$ cat src/rtl/bp_pkg.sv
// Shared types and sizing for the branch history table.
// Latency: n/a (declarations only).
// Backpressure: n/a.
package bp_pkg;

    typedef enum logic {
        SWEEP = 1'b0,
        RUN   = 1'b1
    } state_t;

    localparam int IDX_W_DEF  = 4;
    localparam int CNT_W_DEF  = 2;
    localparam int STAT_W_DEF = 16;

    localparam int DEPTH    = 1 << IDX_W_DEF;
    localparam int CNT_MAX  = (1 << CNT_W_DEF) - 1;
    localparam int STAT_MAX = (1 << STAT_W_DEF) - 1;

endpackage

$ cat src/rtl/sat_next.sv
// Saturating up/down step for one prediction counter.
// Latency: combinational.
// Backpressure: none.
module sat_next
    import bp_pkg::*;
#(
    parameter int CNT_W = CNT_W_DEF
) (
    input  logic [CNT_W-1:0] cnt_in,
    input  logic             taken,
    output logic [CNT_W-1:0] cnt_out
);

    always_comb begin
        cnt_out = cnt_in;
        if (taken && (cnt_in != '1)) begin
            cnt_out = cnt_in + 1'b1;
        end else if (!taken && (cnt_in != '0)) begin
            cnt_out = cnt_in - 1'b1;
        end
    end

endmodule

$ cat src/rtl/bht_ctrl.sv
// Branch history table: saturating counters with one lookup and one update port.
// Latency: prediction 1 cycle after an accepted lookup; updates land on the next edge.
// Backpressure: lookup_ready low (busy) during the clear sweep; lookups and updates are dropped.
module bht_ctrl
    import bp_pkg::*;
#(
    parameter int IDX_W  = IDX_W_DEF,
    parameter int CNT_W  = CNT_W_DEF,
    parameter int STAT_W = STAT_W_DEF
) (
    input  logic              clk,
    input  logic              reset,
    input  logic              flush,
    input  logic              lookup_valid,
    input  logic [IDX_W-1:0]  lookup_idx,
    output logic              lookup_ready,
    output logic              pred_valid,
    output logic              pred_taken,
    input  logic              update_valid,
    input  logic [IDX_W-1:0]  update_idx,
    input  logic              update_taken,
    input  logic              update_pred,
    output logic              busy,
    output logic [STAT_W-1:0] mispred_cnt
);

    localparam int NUM_ENT = 1 << IDX_W;

    state_t             state;
    state_t             state_nxt;
    logic [IDX_W-1:0]   sweep_idx;
    logic [IDX_W-1:0]   sweep_idx_nxt;
    logic [CNT_W-1:0]   tbl [NUM_ENT];
    logic [CNT_W-1:0]   upd_cnt;
    logic               upd_en;
    logic               lookup_fire;
    logic               fwd_hit;

    assign busy         = (state == SWEEP);
    assign lookup_ready = ~busy;
    assign lookup_fire  = lookup_valid & ~busy;
    assign upd_en       = update_valid & ~busy;
    assign fwd_hit      = upd_en & (update_idx == lookup_idx);

    always_ff @(posedge clk) begin
        if (reset) begin
            state     <= SWEEP;
            sweep_idx <= '0;
        end else begin
            state     <= state_nxt;
            sweep_idx <= sweep_idx_nxt;
        end
    end

    always_comb begin
        state_nxt     = state;
        sweep_idx_nxt = sweep_idx;
        case (state)
            SWEEP: begin
                if (flush) begin
                    sweep_idx_nxt = '0;
                end else if (&sweep_idx) begin
                    state_nxt     = RUN;
                    sweep_idx_nxt = '0;
                end else begin
                    sweep_idx_nxt = sweep_idx + 1'b1;
                end
            end
            RUN: begin
                if (flush) begin
                    state_nxt     = SWEEP;
                    sweep_idx_nxt = '0;
                end
            end
            default: begin
                state_nxt     = SWEEP;
                sweep_idx_nxt = '0;
            end
        endcase
    end

    sat_next #(
        .CNT_W (CNT_W)
    ) u_sat_next (
        .cnt_in  (tbl[update_idx]),
        .taken   (update_taken),
        .cnt_out (upd_cnt)
    );

    // Table has no reset; the sweep defines every entry before RUN.
    always_ff @(posedge clk) begin
        if (busy) begin
            tbl[sweep_idx] <= '0;
        end else if (upd_en) begin
            tbl[update_idx] <= upd_cnt;
        end
    end

    // Same-index update in the lookup cycle is forwarded so prediction sees the trained value.
    always_ff @(posedge clk) begin
        if (reset) begin
            pred_valid <= 1'b0;
            pred_taken <= 1'b0;
        end else begin
            pred_valid <= lookup_fire;
            if (lookup_fire) begin
                pred_taken <= fwd_hit ? upd_cnt[CNT_W-1] : tbl[lookup_idx][CNT_W-1];
            end
        end
    end

    always_ff @(posedge clk) begin
        if (reset) begin
            mispred_cnt <= '0;
        end else if (upd_en && (update_pred != update_taken) && (mispred_cnt != '1)) begin
            mispred_cnt <= mispred_cnt + 1'b1;
        end
    end

endmodule

$ cat config.mk
export PLATFORM = asap7
export DESIGN_NAME = bht_ctrl
export DESIGN_NICKNAME = d
export VERILOG_FILES = /design/src/rtl/bp_pkg.sv /design/src/rtl/sat_next.sv /design/src/rtl/bht_ctrl.sv
export SDC_FILE = /design/constraint.sdc
export NUM_CORES = 1
export LEC_CHECK = 0
export BUFFER_PORTS_ARGS = -buffer_cell BUFx3_ASAP7_75t_R
export CAP_MARGIN = 40
export CORE_MARGIN = 2
export CORE_UTILIZATION = 60
export CORNER = BC
export CTS_CLUSTER_DIAMETER = 8
export DETAILED_ROUTE_END_ITERATION = 16
export GPL_TIMING_DRIVEN = 0
export HOLD_SLACK_MARGIN = 8.0
export PLACE_DENSITY_LB_ADDON = 0.25
export RECOVER_POWER = 25
export SYNTH_ARGS = -nofsm -noshare
export SYNTH_HDL_FRONTEND = slang
export SYNTH_SLANG_ARGS = --single-unit
$ cat constraint.sdc
# times in ps, capacitances in fF
create_clock -name clk -period 340 [get_ports clk]
set_clock_uncertainty 20 [all_clocks]
set_input_delay 68 -clock clk [delete_from_list [all_inputs] [get_ports clk]]
set_output_delay 68 -clock clk [all_outputs]
set_load 2 [all_outputs]
$ cat asap7_excerpts/config.mk
# Excerpt of asap7/config.mk
# The design's config.mk overrides what is set with ?=.
export DONT_USE_CELLS          = *x1p*_ASAP7* *xp*_ASAP7*
export DONT_USE_CELLS          += SDF* ICG*
export MIN_ROUTING_LAYER       ?= M2
export MIN_CLK_ROUTING_LAYER   ?= M4
export MAX_ROUTING_LAYER       ?= M7
$ cat asap7_excerpts/tech.lef
# Excerpt of asap7/lef/asap7_tech_1x_201209.lef
LAYER M1
  TYPE ROUTING ;
  DIRECTION VERTICAL ;
  PITCH 0.036 ;
  WIDTH 0.018 ;
END M1
LAYER M2
  TYPE ROUTING ;
  DIRECTION HORIZONTAL ;
  WIDTH 0.018 ;
  PITCH 0.045 0.036 ;
END M2
LAYER M3
  TYPE ROUTING ;
  DIRECTION VERTICAL ;
  PITCH 0.036 ;
  WIDTH 0.018 ;
END M3
LAYER M4
  TYPE ROUTING ;
  DIRECTION HORIZONTAL ;
  PITCH 0.048 ;
  WIDTH 0.024 ;
END M4
LAYER M5
  TYPE ROUTING ;
  DIRECTION VERTICAL ;
  PITCH 0.048 ;
  WIDTH 0.024 ;
END M5
LAYER M6
  TYPE ROUTING ;
  DIRECTION HORIZONTAL ;
  PITCH 0.064 ;
  WIDTH 0.032 ;
END M6
LAYER M7
  TYPE ROUTING ;
  DIRECTION VERTICAL ;
  PITCH 0.064 ;
  WIDTH 0.032 ;
  TYPE ROUTING ;
  DIRECTION VERTICAL ;
END M7
# Excerpt of asap7/lef/asap7sc7p5t_28_R_1x_220121a.lef
SITE asap7sc7p5t
  CLASS CORE ;
  SIZE 0.054 BY 0.270 ;
END asap7sc7p5t
$ cat asap7_excerpts/setRC.tcl
# Excerpt of asap7/setRC.tcl
# kohm/um and fF/um, for estimates until the routed wires are extracted.
set_layer_rc -layer M2 -resistance 4.62311E-02 -capacitance 1.84542E-01
set_layer_rc -layer M3 -resistance 3.63251E-02 -capacitance 1.53955E-01
set_layer_rc -layer M4 -resistance 2.03083E-02 -capacitance 1.89434E-01
set_layer_rc -layer M5 -resistance 1.93005E-02 -capacitance 1.71593E-01
set_layer_rc -layer M6 -resistance 1.18619E-02 -capacitance 1.76146E-01
set_layer_rc -layer M7 -resistance 1.25311E-02 -capacitance 1.47030E-01
set_wire_rc -signal -resistance 3.23151E-02 -capacitance 1.73323E-01
set_wire_rc -clock -resistance 5.13971E-02 -capacitance 1.44549E-01
$ cat asap7_excerpts/cells.lib
/* Excerpt of the cell library that the flow read, with its values unchanged. It holds, for a
   selection of cell families, the type with the most total area after synthesis of run 1. Some
   cells of the worst setup path after layout of run 1 are included. Some of that path's arcs have
   their delay table, with only the index points near the path's slews and loads. The other tables
   are samples, cut to their first index points. All files have the units and conditions of the
   first. Everything else is left out. */
/* asap7/lib/NLDM/asap7sc7p5t_AO_RVT_FF_nldm_211120.lib.gz */
library (asap7sc7p5t_AO_RVT_FF_nldm_211120) {
  delay_model : table_lookup;
  capacitive_load_unit (1,ff);
  leakage_power_unit : "1pW";
  time_unit : "1ps";
  voltage_unit : "1V";
  nom_temperature : 0;
  nom_voltage : 0.77;
  operating_conditions (PVT_0P77V_0C) {
    process : 1;
    temperature : 0;
    voltage : 0.77;
  }
  lu_table_template (delay_template_7x7_x1) {
    variable_1 : input_net_transition;
    variable_2 : total_output_net_capacitance;
  }
  cell (AO211x2_ASAP7_75t_R) {
    area : 0.23328;
    pin (Y) {
      direction : output;
      function : "(A1 * A2) + (B) + (C)";
      max_capacitance : 92.16;
      timing () {
        related_pin : "A2";
        timing_sense : positive_unate;
        timing_type : combinational;
        cell_fall (delay_template_7x7_x1) {
          index_1 ("10, 20, 40");
          index_2 ("1.44, 2.88");
          values ( \
            "18.2362, 20.7187", \
            "19.9578, 22.4503", \
            "22.4887, 25.0098" \
          );
        }
      }
    }
    pin (A1) {
      direction : input;
      capacitance : 0.99904;
    }
    pin (A2) {
      direction : input;
      capacitance : 0.946684;
    }
    pin (B) {
      direction : input;
      capacitance : 0.903784;
    }
    pin (C) {
      direction : input;
      capacitance : 0.944065;
    }
  }
}
/* asap7/lib/NLDM/asap7sc7p5t_INVBUF_RVT_FF_nldm_220122.lib.gz */
library (asap7sc7p5t_INVBUF_RVT_FF_nldm_211120) {
  lu_table_template (delay_template_7x7_x1) {
    variable_1 : input_net_transition;
    variable_2 : total_output_net_capacitance;
  }
  cell (BUFx3_ASAP7_75t_R) {
    area : 0.08748;
    pin (Y) {
      direction : output;
      function : "A";
      max_capacitance : 92.16;
      timing () {
        related_pin : "A";
        timing_sense : positive_unate;
        timing_type : combinational;
        cell_fall (delay_template_7x7_x1) {
          index_1 ("5, 10");
          index_2 ("2.88, 5.76, 11.52");
          values ( \
            "13.7857, 16.5021, 21.2998", \
            "15.4008, 18.1104, 22.91" \
          );
        }
      }
    }
    pin (A) {
      direction : input;
      capacitance : 0.693513;
    }
  }
  cell (BUFx6f_ASAP7_75t_R) {
    area : 0.1458;
    pin (Y) {
      direction : output;
      function : "A";
      max_capacitance : 184.32;
      timing () {
        related_pin : "A";
        timing_sense : positive_unate;
        timing_type : combinational;
        cell_fall (delay_template_7x7_x1) {
          index_1 ("5, 10, 20");
          index_2 ("5.76, 11.52");
          values ( \
            "13.293, 16.0337", \
            "14.9841, 17.745", \
            "18.0847, 20.795" \
          );
        }
      }
    }
    pin (A) {
      direction : input;
      capacitance : 1.33316;
    }
  }
}
/* asap7/lib/NLDM/asap7sc7p5t_OA_RVT_FF_nldm_211120.lib.gz */
library (asap7sc7p5t_OA_RVT_FF_nldm_211120) {
  lu_table_template (delay_template_7x7_x1) {
    variable_1 : input_net_transition;
    variable_2 : total_output_net_capacitance;
  }
  cell (OAI21x1_ASAP7_75t_R) {
    area : 0.11664;
    pin (Y) {
      direction : output;
      function : "(!A1 * !A2) + (!B)";
      max_capacitance : 46.08;
      timing () {
        related_pin : "A1";
        timing_sense : negative_unate;
        timing_type : combinational;
        cell_rise (delay_template_7x7_x1) {
          index_1 ("10, 20, 40");
          index_2 ("0.72, 1.44, 2.88");
          values ( \
            "9.12952, 11.0154, 14.7337", \
            "11.6419, 13.9745, 17.9575", \
            "15.0582, 18.0923, 23.2044" \
          );
        }
      }
    }
    pin (A1) {
      direction : input;
      capacitance : 1.23921;
    }
    pin (A2) {
      direction : input;
      capacitance : 1.07892;
    }
    pin (B) {
      direction : input;
      capacitance : 1.37889;
    }
  }
}
/* asap7/lib/NLDM/asap7sc7p5t_SIMPLE_RVT_FF_nldm_211120.lib.gz */
library (asap7sc7p5t_SIMPLE_RVT_FF_nldm_250407) {
  lu_table_template (delay_template_7x7) {
    variable_1 : input_net_transition;
    variable_2 : total_output_net_capacitance;
  }
  cell (AND3x1_ASAP7_75t_R) {
    area : 0.08748;
    cell_leakage_power : 64.4823;
    leakage_power () {
      value : 64.4823;
    }
    pin (Y) {
      direction : output;
      function : "(A * B * C)";
      max_capacitance : 46.08;
      timing () {
        related_pin : "C";
        timing_sense : positive_unate;
        timing_type : combinational;
        cell_fall (delay_template_7x7) {
          index_1 ("5, 10, 20");
          index_2 ("0.72, 1.44");
          values ( \
            "11.4215, 13.3751", \
            "13.1027, 15.0537", \
            "15.9746, 17.9579" \
          );
        }
      }
    }
    pin (A) {
      direction : input;
      capacitance : 0.653322;
    }
    pin (B) {
      direction : input;
      capacitance : 0.612447;
    }
    pin (C) {
      direction : input;
      capacitance : 0.645417;
    }
  }
  cell (NAND2x1_ASAP7_75t_R) {
    area : 0.08748;
    cell_leakage_power : 73.0228;
    leakage_power () {
      value : 73.0228;
    }
    pin (Y) {
      direction : output;
      function : "(!A) + (!B)";
      max_capacitance : 46.08;
    }
    pin (A) {
      direction : input;
      capacitance : 1.07898;
    }
    pin (B) {
      direction : input;
      capacitance : 1.08055;
    }
  }
  cell (OR4x1_ASAP7_75t_R) {
    area : 0.10206;
    pin (Y) {
      direction : output;
      function : "(A) + (B) + (C) + (D)";
      max_capacitance : 46.08;
      timing () {
        related_pin : "C";
        timing_sense : positive_unate;
        timing_type : combinational;
        cell_fall (delay_template_7x7) {
          index_1 ("5, 10");
          index_2 ("0.72, 1.44, 2.88, 5.76");
          values ( \
            "25.011, 27.8934, 32.5978, 40.5182", \
            "25.9044, 28.7735, 33.4832, 41.4054" \
          );
        }
      }
    }
    pin (A) {
      direction : input;
      capacitance : 0.65693;
    }
    pin (B) {
      direction : input;
      capacitance : 0.613645;
    }
    pin (C) {
      direction : input;
      capacitance : 0.612334;
    }
    pin (D) {
      direction : input;
      capacitance : 0.630443;
    }
  }
}
/* asap7/lib/NLDM/asap7sc7p5t_SEQ_RVT_FF_nldm_220123.lib */
library (asap7sc7p5t_SEQ_RVT_FF_nldm_220123) {
  power_lut_template (passive_power_template_7x1) {
    variable_1 : input_transition_time;
  }
  cell (DFFHQNx1_ASAP7_75t_R) {
    area : 0.2916;
    leakage_power () {
      value : 150.698;
    }
    pin (QN) {
      direction : output;
      function : "IQN";
      max_capacitance : 46.08;
    }
    pin (CLK) {
      direction : input;
      capacitance : 0.52201;
      internal_power () {
        when : "(!D * !QN)";
        fall_power (passive_power_template_7x1) {
          index_1 ("5, 10");
          values ( \
            "0.729938, 0.724046" \
          );
        }
      }
    }
    pin (D) {
      direction : input;
      capacitance : 0.62135;
    }
    ff (IQN,IQNN) {
      clocked_on : "CLK";
      next_state : "!D";
    }
  }
}
======== Yosys cells after proc, flatten, opt, wreduce, memory -nomap -nowiden ========
Memory sizes are Yosys's and may differ from the RTL's.
Index checks and enable logic that the tools add are counted.
word-level totals
  memories ................................ 1
  RAM bits ................................ 32
  ROM bits ................................ 0
  bits in registers ....................... 23
  input bits .............................. 15
  output and inout bits ................... 20
  latch bits .............................. 0
  logic and storage cells ................. 45
operators by class
  bitwise logic cells ..................... 4
  multiplexer cells ....................... 18
  $lt $le $gt $ge ......................... 0
  shifts and indexed selects .............. 0
  add/sub/neg operators ................... 4
  multipliers ............................. 0
  reductions and logical operators ........ 8
  equal/unequal tests ..................... 5
  divide/modulo/power cells ............... 0
memory list
  memory  depth  width  rd ports  clocked after memory_dff  write ports  line            RTL
  tbl     16     2      2         0                         1            bht_ctrl.sv:33  logic [CNT_W-1:0] tbl [NUM_ENT];
operators with widths
  cell                     count
  $add A16 B1 Y16 const B  1
  $mux W4                  4
  $ne A16 B16 Y1 const B   1
  $mux W1                  9
  $pmux W4 S2              1
  $mux W2                  3
  $add A4 B1 Y4 const B    1
  $eq A4 B4 Y1             1
  $logic_and A1 B1 Y1      4
  $ne A2 B2 Y1 const B     2
  $reduce_and A4 Y1        1
  $and A1 B1 Y1            3
  $add A2 B1 Y2 const B    1
  $pmux W1 S2              1
  $reduce_bool A2 Y1       1
  $reduce_or A2 Y1         1
  $sub A2 B1 Y2 const B    1
  $logic_not A1 Y1         1
  $ne A1 B1 Y1             1
  $not A1 Y1               1

======== Longest topological paths before layout ========
Gate-level depths: netlist of run 1.
  depth after elaboration ................. 6
  mapped depth ............................ 10
  depth with buffers taken out ............ 7

======== Hierarchy ========
A second synthesis of run 1 with hierarchy kept.
unflattened totals
  cell total of the unflattened synthesis .. 377
  area, all modules ....................... 45.942 um^2
by module, submodules not included
  module    cells an instance  area an instance (um^2)  instances  sequential area each (um^2)
  bht_ctrl  374                45.621                   1          16.038
  sat_next  3                  0.321                    1          0.000

======== Worst setup path before layout of run 1 ========
No wires, ideal clock.
  path type ............................... input to register
  start ................................... input update_idx[1]
  end ..................................... memory tbl[1][1] (netlist name)
  cell stages on the path ................. 10
  arrival time ............................ 245.6 ps
  slack ................................... 59.2 ps
  data required time ...................... 304.8 ps
  buffers on the path ..................... 3
  setup time .............................. 15.2 ps
  cells stage by stage .................... BUFx4f > INVx1 > AND2x2 > AO22x1 > OR4x1 > AO22x1 > AO211x2 > BUFx6f > BUFx12f > OAI21x1
on the way
  word-level cells in the longest chain between the ends .. 6
ends and longest elaborated chain
  item                                                    line            RTL
  from (decl)                                             bht_ctrl.sv:20  input logic [IDX_W-1:0] update_idx,
  branches (longest 6 deep; another with $mem_v2 Z16 W2)  n/a
  to (decl)                                               bht_ctrl.sv:33
Parallel ways; which one is timed is not known.

======== Final worst setup path of run 1 ========
  start ................................... input update_idx[0]
  end ..................................... memory tbl[9][1] (netlist name)
Same word-level chain as after synthesis.

======== Cells and area after synthesis of run 1, for the excerpt's cell types ========
instances and area
  cell                           count  total area (um^2)
  DFFHQNx1                       55     16.038
  AND3x1                         37     3.237
  NAND2x1                        37     3.237
  OAI21x1                        12     1.400
  OR4x1                          6      0.612
  BUFx6f                         3      0.437
  AO211x2                        1      0.233
  types not in the excerpt (24)  245    22.016
  total                          396    47.210

======== Worst setup path after layout of run 1, arc by arc ========
With extracted wires. A load is pins plus wire; the timer also models wire resistance, so a delay can differ from the table's value at that load.
launch
  path type ............................... input to register
  arrival at the input port ............... 68.0 ps
arc by arc
  cell     arc      transitions   wire delay to the input (ps)  input transition (ps)  fanout  load capacitance (fF)  cell delay (ps)
  BUFx3    A -> Y   fall -> fall  0.1                           0.2                    6       5.23                   14.3
  BUFx6f   A -> Y   fall -> fall  0.3                           12.5                   10      10.99                  17.3
  AND2x2   B -> Y   fall -> fall  1.1                           14.5                   1       0.69                   15.8
  AO21x1   B -> Y   fall -> fall  0.1                           5.5                    1       0.87                   15.5
  AND3x1   C -> Y   fall -> fall  0.1                           8.4                    1       0.72                   12.5
  OR4x1    C -> Y   fall -> fall  0.1                           6.7                    3       2.28                   30.8
  AO22x1   A1 -> Y  fall -> fall  0.3                           18.7                   3       3.18                   28.5
  AO211x2  A2 -> Y  fall -> fall  0.3                           20.4                   1       1.39                   19.9
  BUFx6f   A -> Y   fall -> fall  0.1                           7.9                    6       10.38                  15.0
  BUFx12f  A -> Y   fall -> fall  2.6                           16.1                   10      14.85                  16.5
  OAI21x1  A1 -> Y  fall -> rise  4.5                           18.5                   1       0.81                   11.5
at the end point
  arrival time ............................ 275.1 ps
  data required time ...................... 352.9 ps
  slack ................................... 77.8 ps

==> results of run 1 <==
through the flow:
step	cells	setup WS, ps	hold WS [ps]	total power, mW
4_1_cts	498	82.7	13.9	0.458
3_3_place_gp	490	35.1	21.7	0.342
5_1_grt	498	72.4	11.8	0.468
3_5_place_dp	490	35.0	22.6	0.343
2_1_floorplan	396	59.2	19.4	0.330
6_report	498	77.8	14.0	0.457
layer usage:
metal / GRT usage, % / share of wire [%] / vias to the layer above
M7: 0 / 0 / -
M4: 1.88 / 9.4 / 32
M5: 2.29 / 4.1 / 0
M1: - / - / 1401
M6: 0 / 0 / 0
M3: 14.2 / 50 / 195
M2: 15.0 / 37 / 1811
cell families (layout without fill, tap and decap cells):
kind of cell	count (synthesis)	after routing	synth area share [%]
buf+inv	75	113	9.20
fa+ha+maj	1	1	0.278
compound gates	87	87	20.7
simple gates	165	165	31.5
flops	55	55	34.0
xor+xnor	13	13	4.42
power by group:
group	internal (mW)	switching, mW	leakage, nW	total (mW)
sequential	0.253	0.00572	8.51	0.259
clock	0.0473	0.0757	0.533	0.123
combinational	0.0367	0.0382	26.0	0.0749
total	0.337	0.120	35.1	0.457
registers in the layout, indices dropped and copies added (netlist names):
register	flops
pred_valid	1
tbl	32
state	1
sweep_idx	4
mispred_cnt	16
pred_taken	1
placed cells by master, fill, tap and decap left out:
cell type  Yosys  layout
INVx1         54      54
BUFx6f         3       3
BUFx12         0       1
MAJx2          1       1
AND3x1        37      37
XNOR2x2       12      12
AOI21x1        8       8
NOR2x1        22      22
AND5x1         1       1
OA21x2         2       2
BUFx3          0      18
DFFHQNx1      55      55
OR5x1          2       2
AO21x1        27      27
OR4x1          6       6
AOI211x1       2       2
AO211x2        1       1
OR2x2          6       6
AND2x2        28      28
NAND3x1        3       3
XOR2x2         1       1
BUFx12f        1       1
NAND2x1       37      37
OR3x1         22      22
BUFx2         16      34
AO22x1         9       9
OA211x2       21      21
OAI21x1       12      12
AO32x1         3       3
AND4x2         1       1
OAI22x1        1       1
AOI22x1        1       1
BUFx4f         1       2
final timing paths:
kind	from	end	slack, ps
min reg2reg	tbl[13][1]	tbl[13][1]	25
max reg2reg	state	tbl[2][1]	79
max	update_idx[0]	tbl[9][1]	78
min	lookup_valid	pred_valid	14
cell usage after synthesis (all sizes together):
library cell / count / area share, %
AO32: 3 / 0.74
AND3: 37 / 6.9
AOI21: 8 / 2.0
BUF: 21 / 4.2
AO211: 1 / 0.49
INV: 54 / 5.0
AOI211: 2 / 0.74
XNOR2: 12 / 4.1
OR2: 6 / 1.1
OR5: 2 / 0.49
OR4: 6 / 1.3
MAJ: 1 / 0.28
AND2: 28 / 5.2
OA211: 21 / 5.2
NAND2: 37 / 6.9
OAI21: 12 / 3.0
AND4: 1 / 0.25
AO22: 9 / 2.5
OR3: 22 / 4.1
OA21: 2 / 0.43
DFFHQN: 55 / 34
NOR2: 22 / 4.1
AND5: 1 / 0.25
XOR2: 1 / 0.34
NAND3: 3 / 1.0
OAI22: 1 / 0.31
AO21: 27 / 5.0
AOI22: 1 / 0.31
area by class of cell:
type | count | area (um^2)
multi-input combinational | 266 | 26.8
fill | 449 | 23.7
sequential | 55 | 16.0
timing repair buffer | 31 | 2.52
inverter | 54 | 2.36
buffer | 21 | 1.98
tap | 64 | 1.87
clock buffer | 7 | 0.714
worst reg2reg max path: cells and delay by family, from the launching register on:
family | cells | stage delay, ps
compound gates | 2 | 22
flops | 1 | 58
buf+inv | 3 | 65
simple gates | 4 | 86
==> results.yml, run 1 <==
power:
  p_leak_nw: 35.1
  irDropWorstVdd_uv: 2870
  p_per_area_nw_per_um2: 8730
sta:
  fin_crit_ps: 262
  final_hold_viol_count: 0
  finalSetupViolations: 0
  tightest_slew_ps: 70.0
  setup_tns_ps: 0
  maxSlewViolCount: 0
  rsz0062_at_grt: "false"
  relSlewSlack_pct: 78.1
  period_share_pct: 77.1
  fmax_mhz: 3810
detailed_routing:
  drt-total-wl_um: 936
  wl_per_cell_um: 1.88
  num_vias: 3439
  route.detailed.drc: 0
  drt_first_pass_iters: 4
  m3_length_um: 466
  drtIter0Drc: 64
  drt-vias-per-instance: 6.91
  ant_nets: 0
  wl_m2_um: 343
  m4_length_um: 88
status:
  status: "completed"
final_layout:
  post-route-util_pct: 68.8
  fin_area_um2: 52.3
  diodes: 0
  final_net_count: 449
  drive_gt1_share_pct: 30.4
  area_delta_synth_final_pct: 10.8
setup_path:
  cp.arrival_ps: 275
  cp_cell_sequence: "BUFx3, BUFx6f, AND2x2, AO21x1, AND3x1, OR4x1, AO22x1, AO211x2, BUFx6f, BUFx12f, OAI21x1"
  worst-path-stages: 11
  path_common_cell: "BUFx6f"
  path_class: "input pin to flip-flop"
  ff2ff_path_depth: 9
  end_kind: "flip-flop"
  crit_buf_inv: 4
  critPathLaunchType: "input pin"
  critical_path.max_fanout: 10
  slowest_delay_ps: 31
  path_delay_family: "compound AO/OA/AOI/OAI gates"
  cp_slowest_cell: "OR4x1"
  required_ps: 353
clocking:
  cts_root_buffer: "BUFx2"
  path_clk_slew_ps: 35
  ctsResizeCount: 0
  clk_path_buf_depth: 2
  hold_buffers: 1
  cts_made_buffers: 5
  cts_tree: "built"
  cts_htree_levels: 2
  cts.sinks: 55
  clock_latency_ps: 44
  cts_setup_buffers: 0
synth:
  synth_cell_types: 31
  syn-cell-area_um2: 47.2
  syn_avg_cell_area_um2: 0.119
  synthCells: 396
  yosys_warnings: 1
  synthesis.nets: 411
  seq_area_frac_synth_pct: 34.0
  ys_seq_elements: 55
placement:
  gp_congestion: 0.557
  postPlaceCellArea_um2: 51.7
  port_buffers: 30
  place_hpwl_um: 728
worst_hold_path:
  hp-class: "input pin to flip-flop"
  holdPathStages: 2
die:
  coreArea_um2: 76.0
  dieArea_um2: 166
  start_util_pct: 62.1
  pin_count: 35
  die-width_um: 12.9
  die_h_um: 12.9
  fp-row-count: 32
global_routing:
  grt_pass1_wl_um: 1520
  overflow: 0
  grt.total_usage_pct: 6.88
  grt_max_degree: 16
  grt_pass1_vias: 3257
flow_run:
  maxCapViolCount: 0
(Power assumes the default switching activity.)
==> inputs of run 2 (changes only) <==
- CORE_UTILIZATION: 60 -> 54
- clock period: 340 -> 225 ps (I/O delays scaled with it)
==> results.yml, run 2 (same netlist as run 1, synthesis figures left out) <==
clocking:
  cts.sinks: 55
  cts_root_buffer: "BUFx2"
  cts_tree: "built"
  cts_made_buffers: 5
  path_clk_slew_ps: 39
  clock_latency_ps: 46
  clk_path_buf_depth: 2
  cts_htree_levels: 2
placement:
  port_buffers: 30
  dp_cells: 494
  gp_congestion: 0.567
  place_hpwl_um: 741
  postPlaceCellArea_um2: 52.5
sta:
  maxSlewViolCount: 0
  worst_slack_ps: -10.6
  fin_crit_ps: 236
  fmax_mhz: 4240
  rsz0062_at_grt: "true"
  final_hold_viol_count: 0
  relSlewSlack_pct: 85.0
  period_share_pct: 105
  finalSetupViolations: 28
  tightest_slew_ps: 47.9
global_routing:
  grt_max_degree: 17
  grtUsagem2_pct: 15.1
  grt_use_m4_pct: 1.53
  grt_use_m3_pct: 14.6
  grt.total_usage_pct: 6.85
  grt_pass1_vias: 3414
  overflow: 0
  grt_pass1_wl_um: 1620
  top_usage_layer: "M2"
setup_path:
  critPathLaunchType: "flip-flop"
  cp_slowest_cell: "DFFHQNx1"
  cp_cell_sequence: "AND2x2, AO21x1, AO22x1, OR4x1, AO22x2, AO211x2, BUFx12f, AOI21x1"
  slowest_delay_ps: 44
  critical_path.max_fanout: 5
  ff2ff_path_depth: 8
  r2r_slack_ps: -11
  required_ps: 239
  end_kind: "flip-flop"
  r2r_end: "tbl[12][1]"
  cp.arrival_ps: 250
  path_class: "flip-flop to flip-flop"
  rr_startpoint: "tbl[5][0]"
final_layout:
  fin_cells: 548
  diodes: 0
  area_delta_synth_final_pct: 22.7
  top_register: "tbl"
  ff_latch_area_um2: 16.1
  final_net_count: 494
  multi_input_area_um2: 27.1
  layout_commonest_cell: "BUFx3"
  mostFrequentLayoutCells: "BUFx3 (67), INVx1 (54), DFFHQNx1 (54)"
  drive_gt1_share_pct: 39.6
  fill_cells: 460
  reg_top3: "tbl x32, mispred_cnt x16, sweep_idx x4"
  fin_area_um2: 57.9
  post-route-util_pct: 68.0
  largest_register_ffs: 32
power:
  p_leak_nw: 43.3
  irDropWorstVdd_uv: 4700
  total_power_mw: 0.770
  p_per_area_nw_per_um2: 13300
status:
  violations: "negative setup slack"
  status: "finished with violations"
worst_hold_path:
  holdPathStages: 4
  holdCritStartpoint: "reset"
  hold_path_end: "state"
  hp-class: "input pin to flip-flop"
detailed_routing:
  drt-vias-per-instance: 6.75
  route.detailed.drc: 0
  ant_nets: 0
  drt-total-wl_um: 1030
  wl_per_cell_um: 1.89
  drtIter0Drc: 71
  drt_first_pass_iters: 3
  num_vias: 3697
die:
  dieArea_um2: 178
  coreArea_um2: 85.3
  fp-row-count: 34
  pin_count: 35
  die_h_um: 13.4
  die-width_um: 13.4
  start_util_pct: 55.4
flow_run:
  maxCapViolCount: 0
run 2: layer usage:
layer / wire length (um) / vias to the layer above
M4: 71 / 22
M6: 0 / 0
M3: 526 / 190
M1: - / 1492
M2: 407 / 1993
M7: 0 / -
M5: 28 / 0
run 2: where the power goes:
part / total [mW] / switching (mW) / internal [mW] / leakage [nW]
clock network: 0.245 / 0.123 / 0.122 / 0.902
logic: 0.135 / 0.0636 / 0.0717 / 33.8
registers: 0.390 / 0.00749 / 0.383 / 8.56
run 2: worst max path at each step:
stage | start | to | slack (ps) | depth (start not counted)
after CTS | tbl[5][0] | tbl[9][1] | -9 | 8
after detailed placement | update_idx[0] | tbl[12][1] | -56 | 10
final | tbl[5][0] | tbl[12][1] | -11 | 8
after global routing | tbl[5][0] | tbl[9][1] | -16 | 8
after floorplan | update_idx[1] | tbl[10][1] | -25 | 10
after global placement | update_idx[0] | tbl[10][1] | -55 | 10
run 2: cell type report:
class                           count  share of cell area (%)
Buffer                             20                    4.18
Sequential cell                    55                    27.7
Timing Repair Buffer               77                    12.0
Multi-Input combinational cell    266                    46.8
Clock buffer                        8                    1.84
Tap cell                           68                    3.42
Inverter                           54                    4.08
run 2: per-stage QoR:
step                setup slack [ps]  hold WS, ps  setup TNS [ps]
global route                   -15.8         10.2            -342
global placement               -55.2         21.3           -1385
CTS                            -8.99         12.3            -104
floorplan                      -24.8         19.4            -357
finish                         -10.6         12.1            -149
detailed placement             -55.8         21.7           -1405
run 2: timing repair:
| item | CTS | global route |
|---|---|---|
| resized for setup | 6 | 14 |
| setup buffers | 30 | 8 |
| pin swaps | 18 | 12 |
| hold endpoints to repair | 8 | 0 |
| endpoints found under the setup margin | 40 | 41 |
| hold buffers | 7 | 0 |
| gates cloned | 1 | 1 |
run 2: worst max-delay path, delay by kind of cell, from the launching register on:
| family | cells | cell delay [ps] |
|---|---|---|
| DFF | 1 | 44 |
| buffers and inverters | 1 | 18 |
| and+or+nand+nor | 2 | 48 |
| AOI/OAI and AO/OA | 5 | 90 |
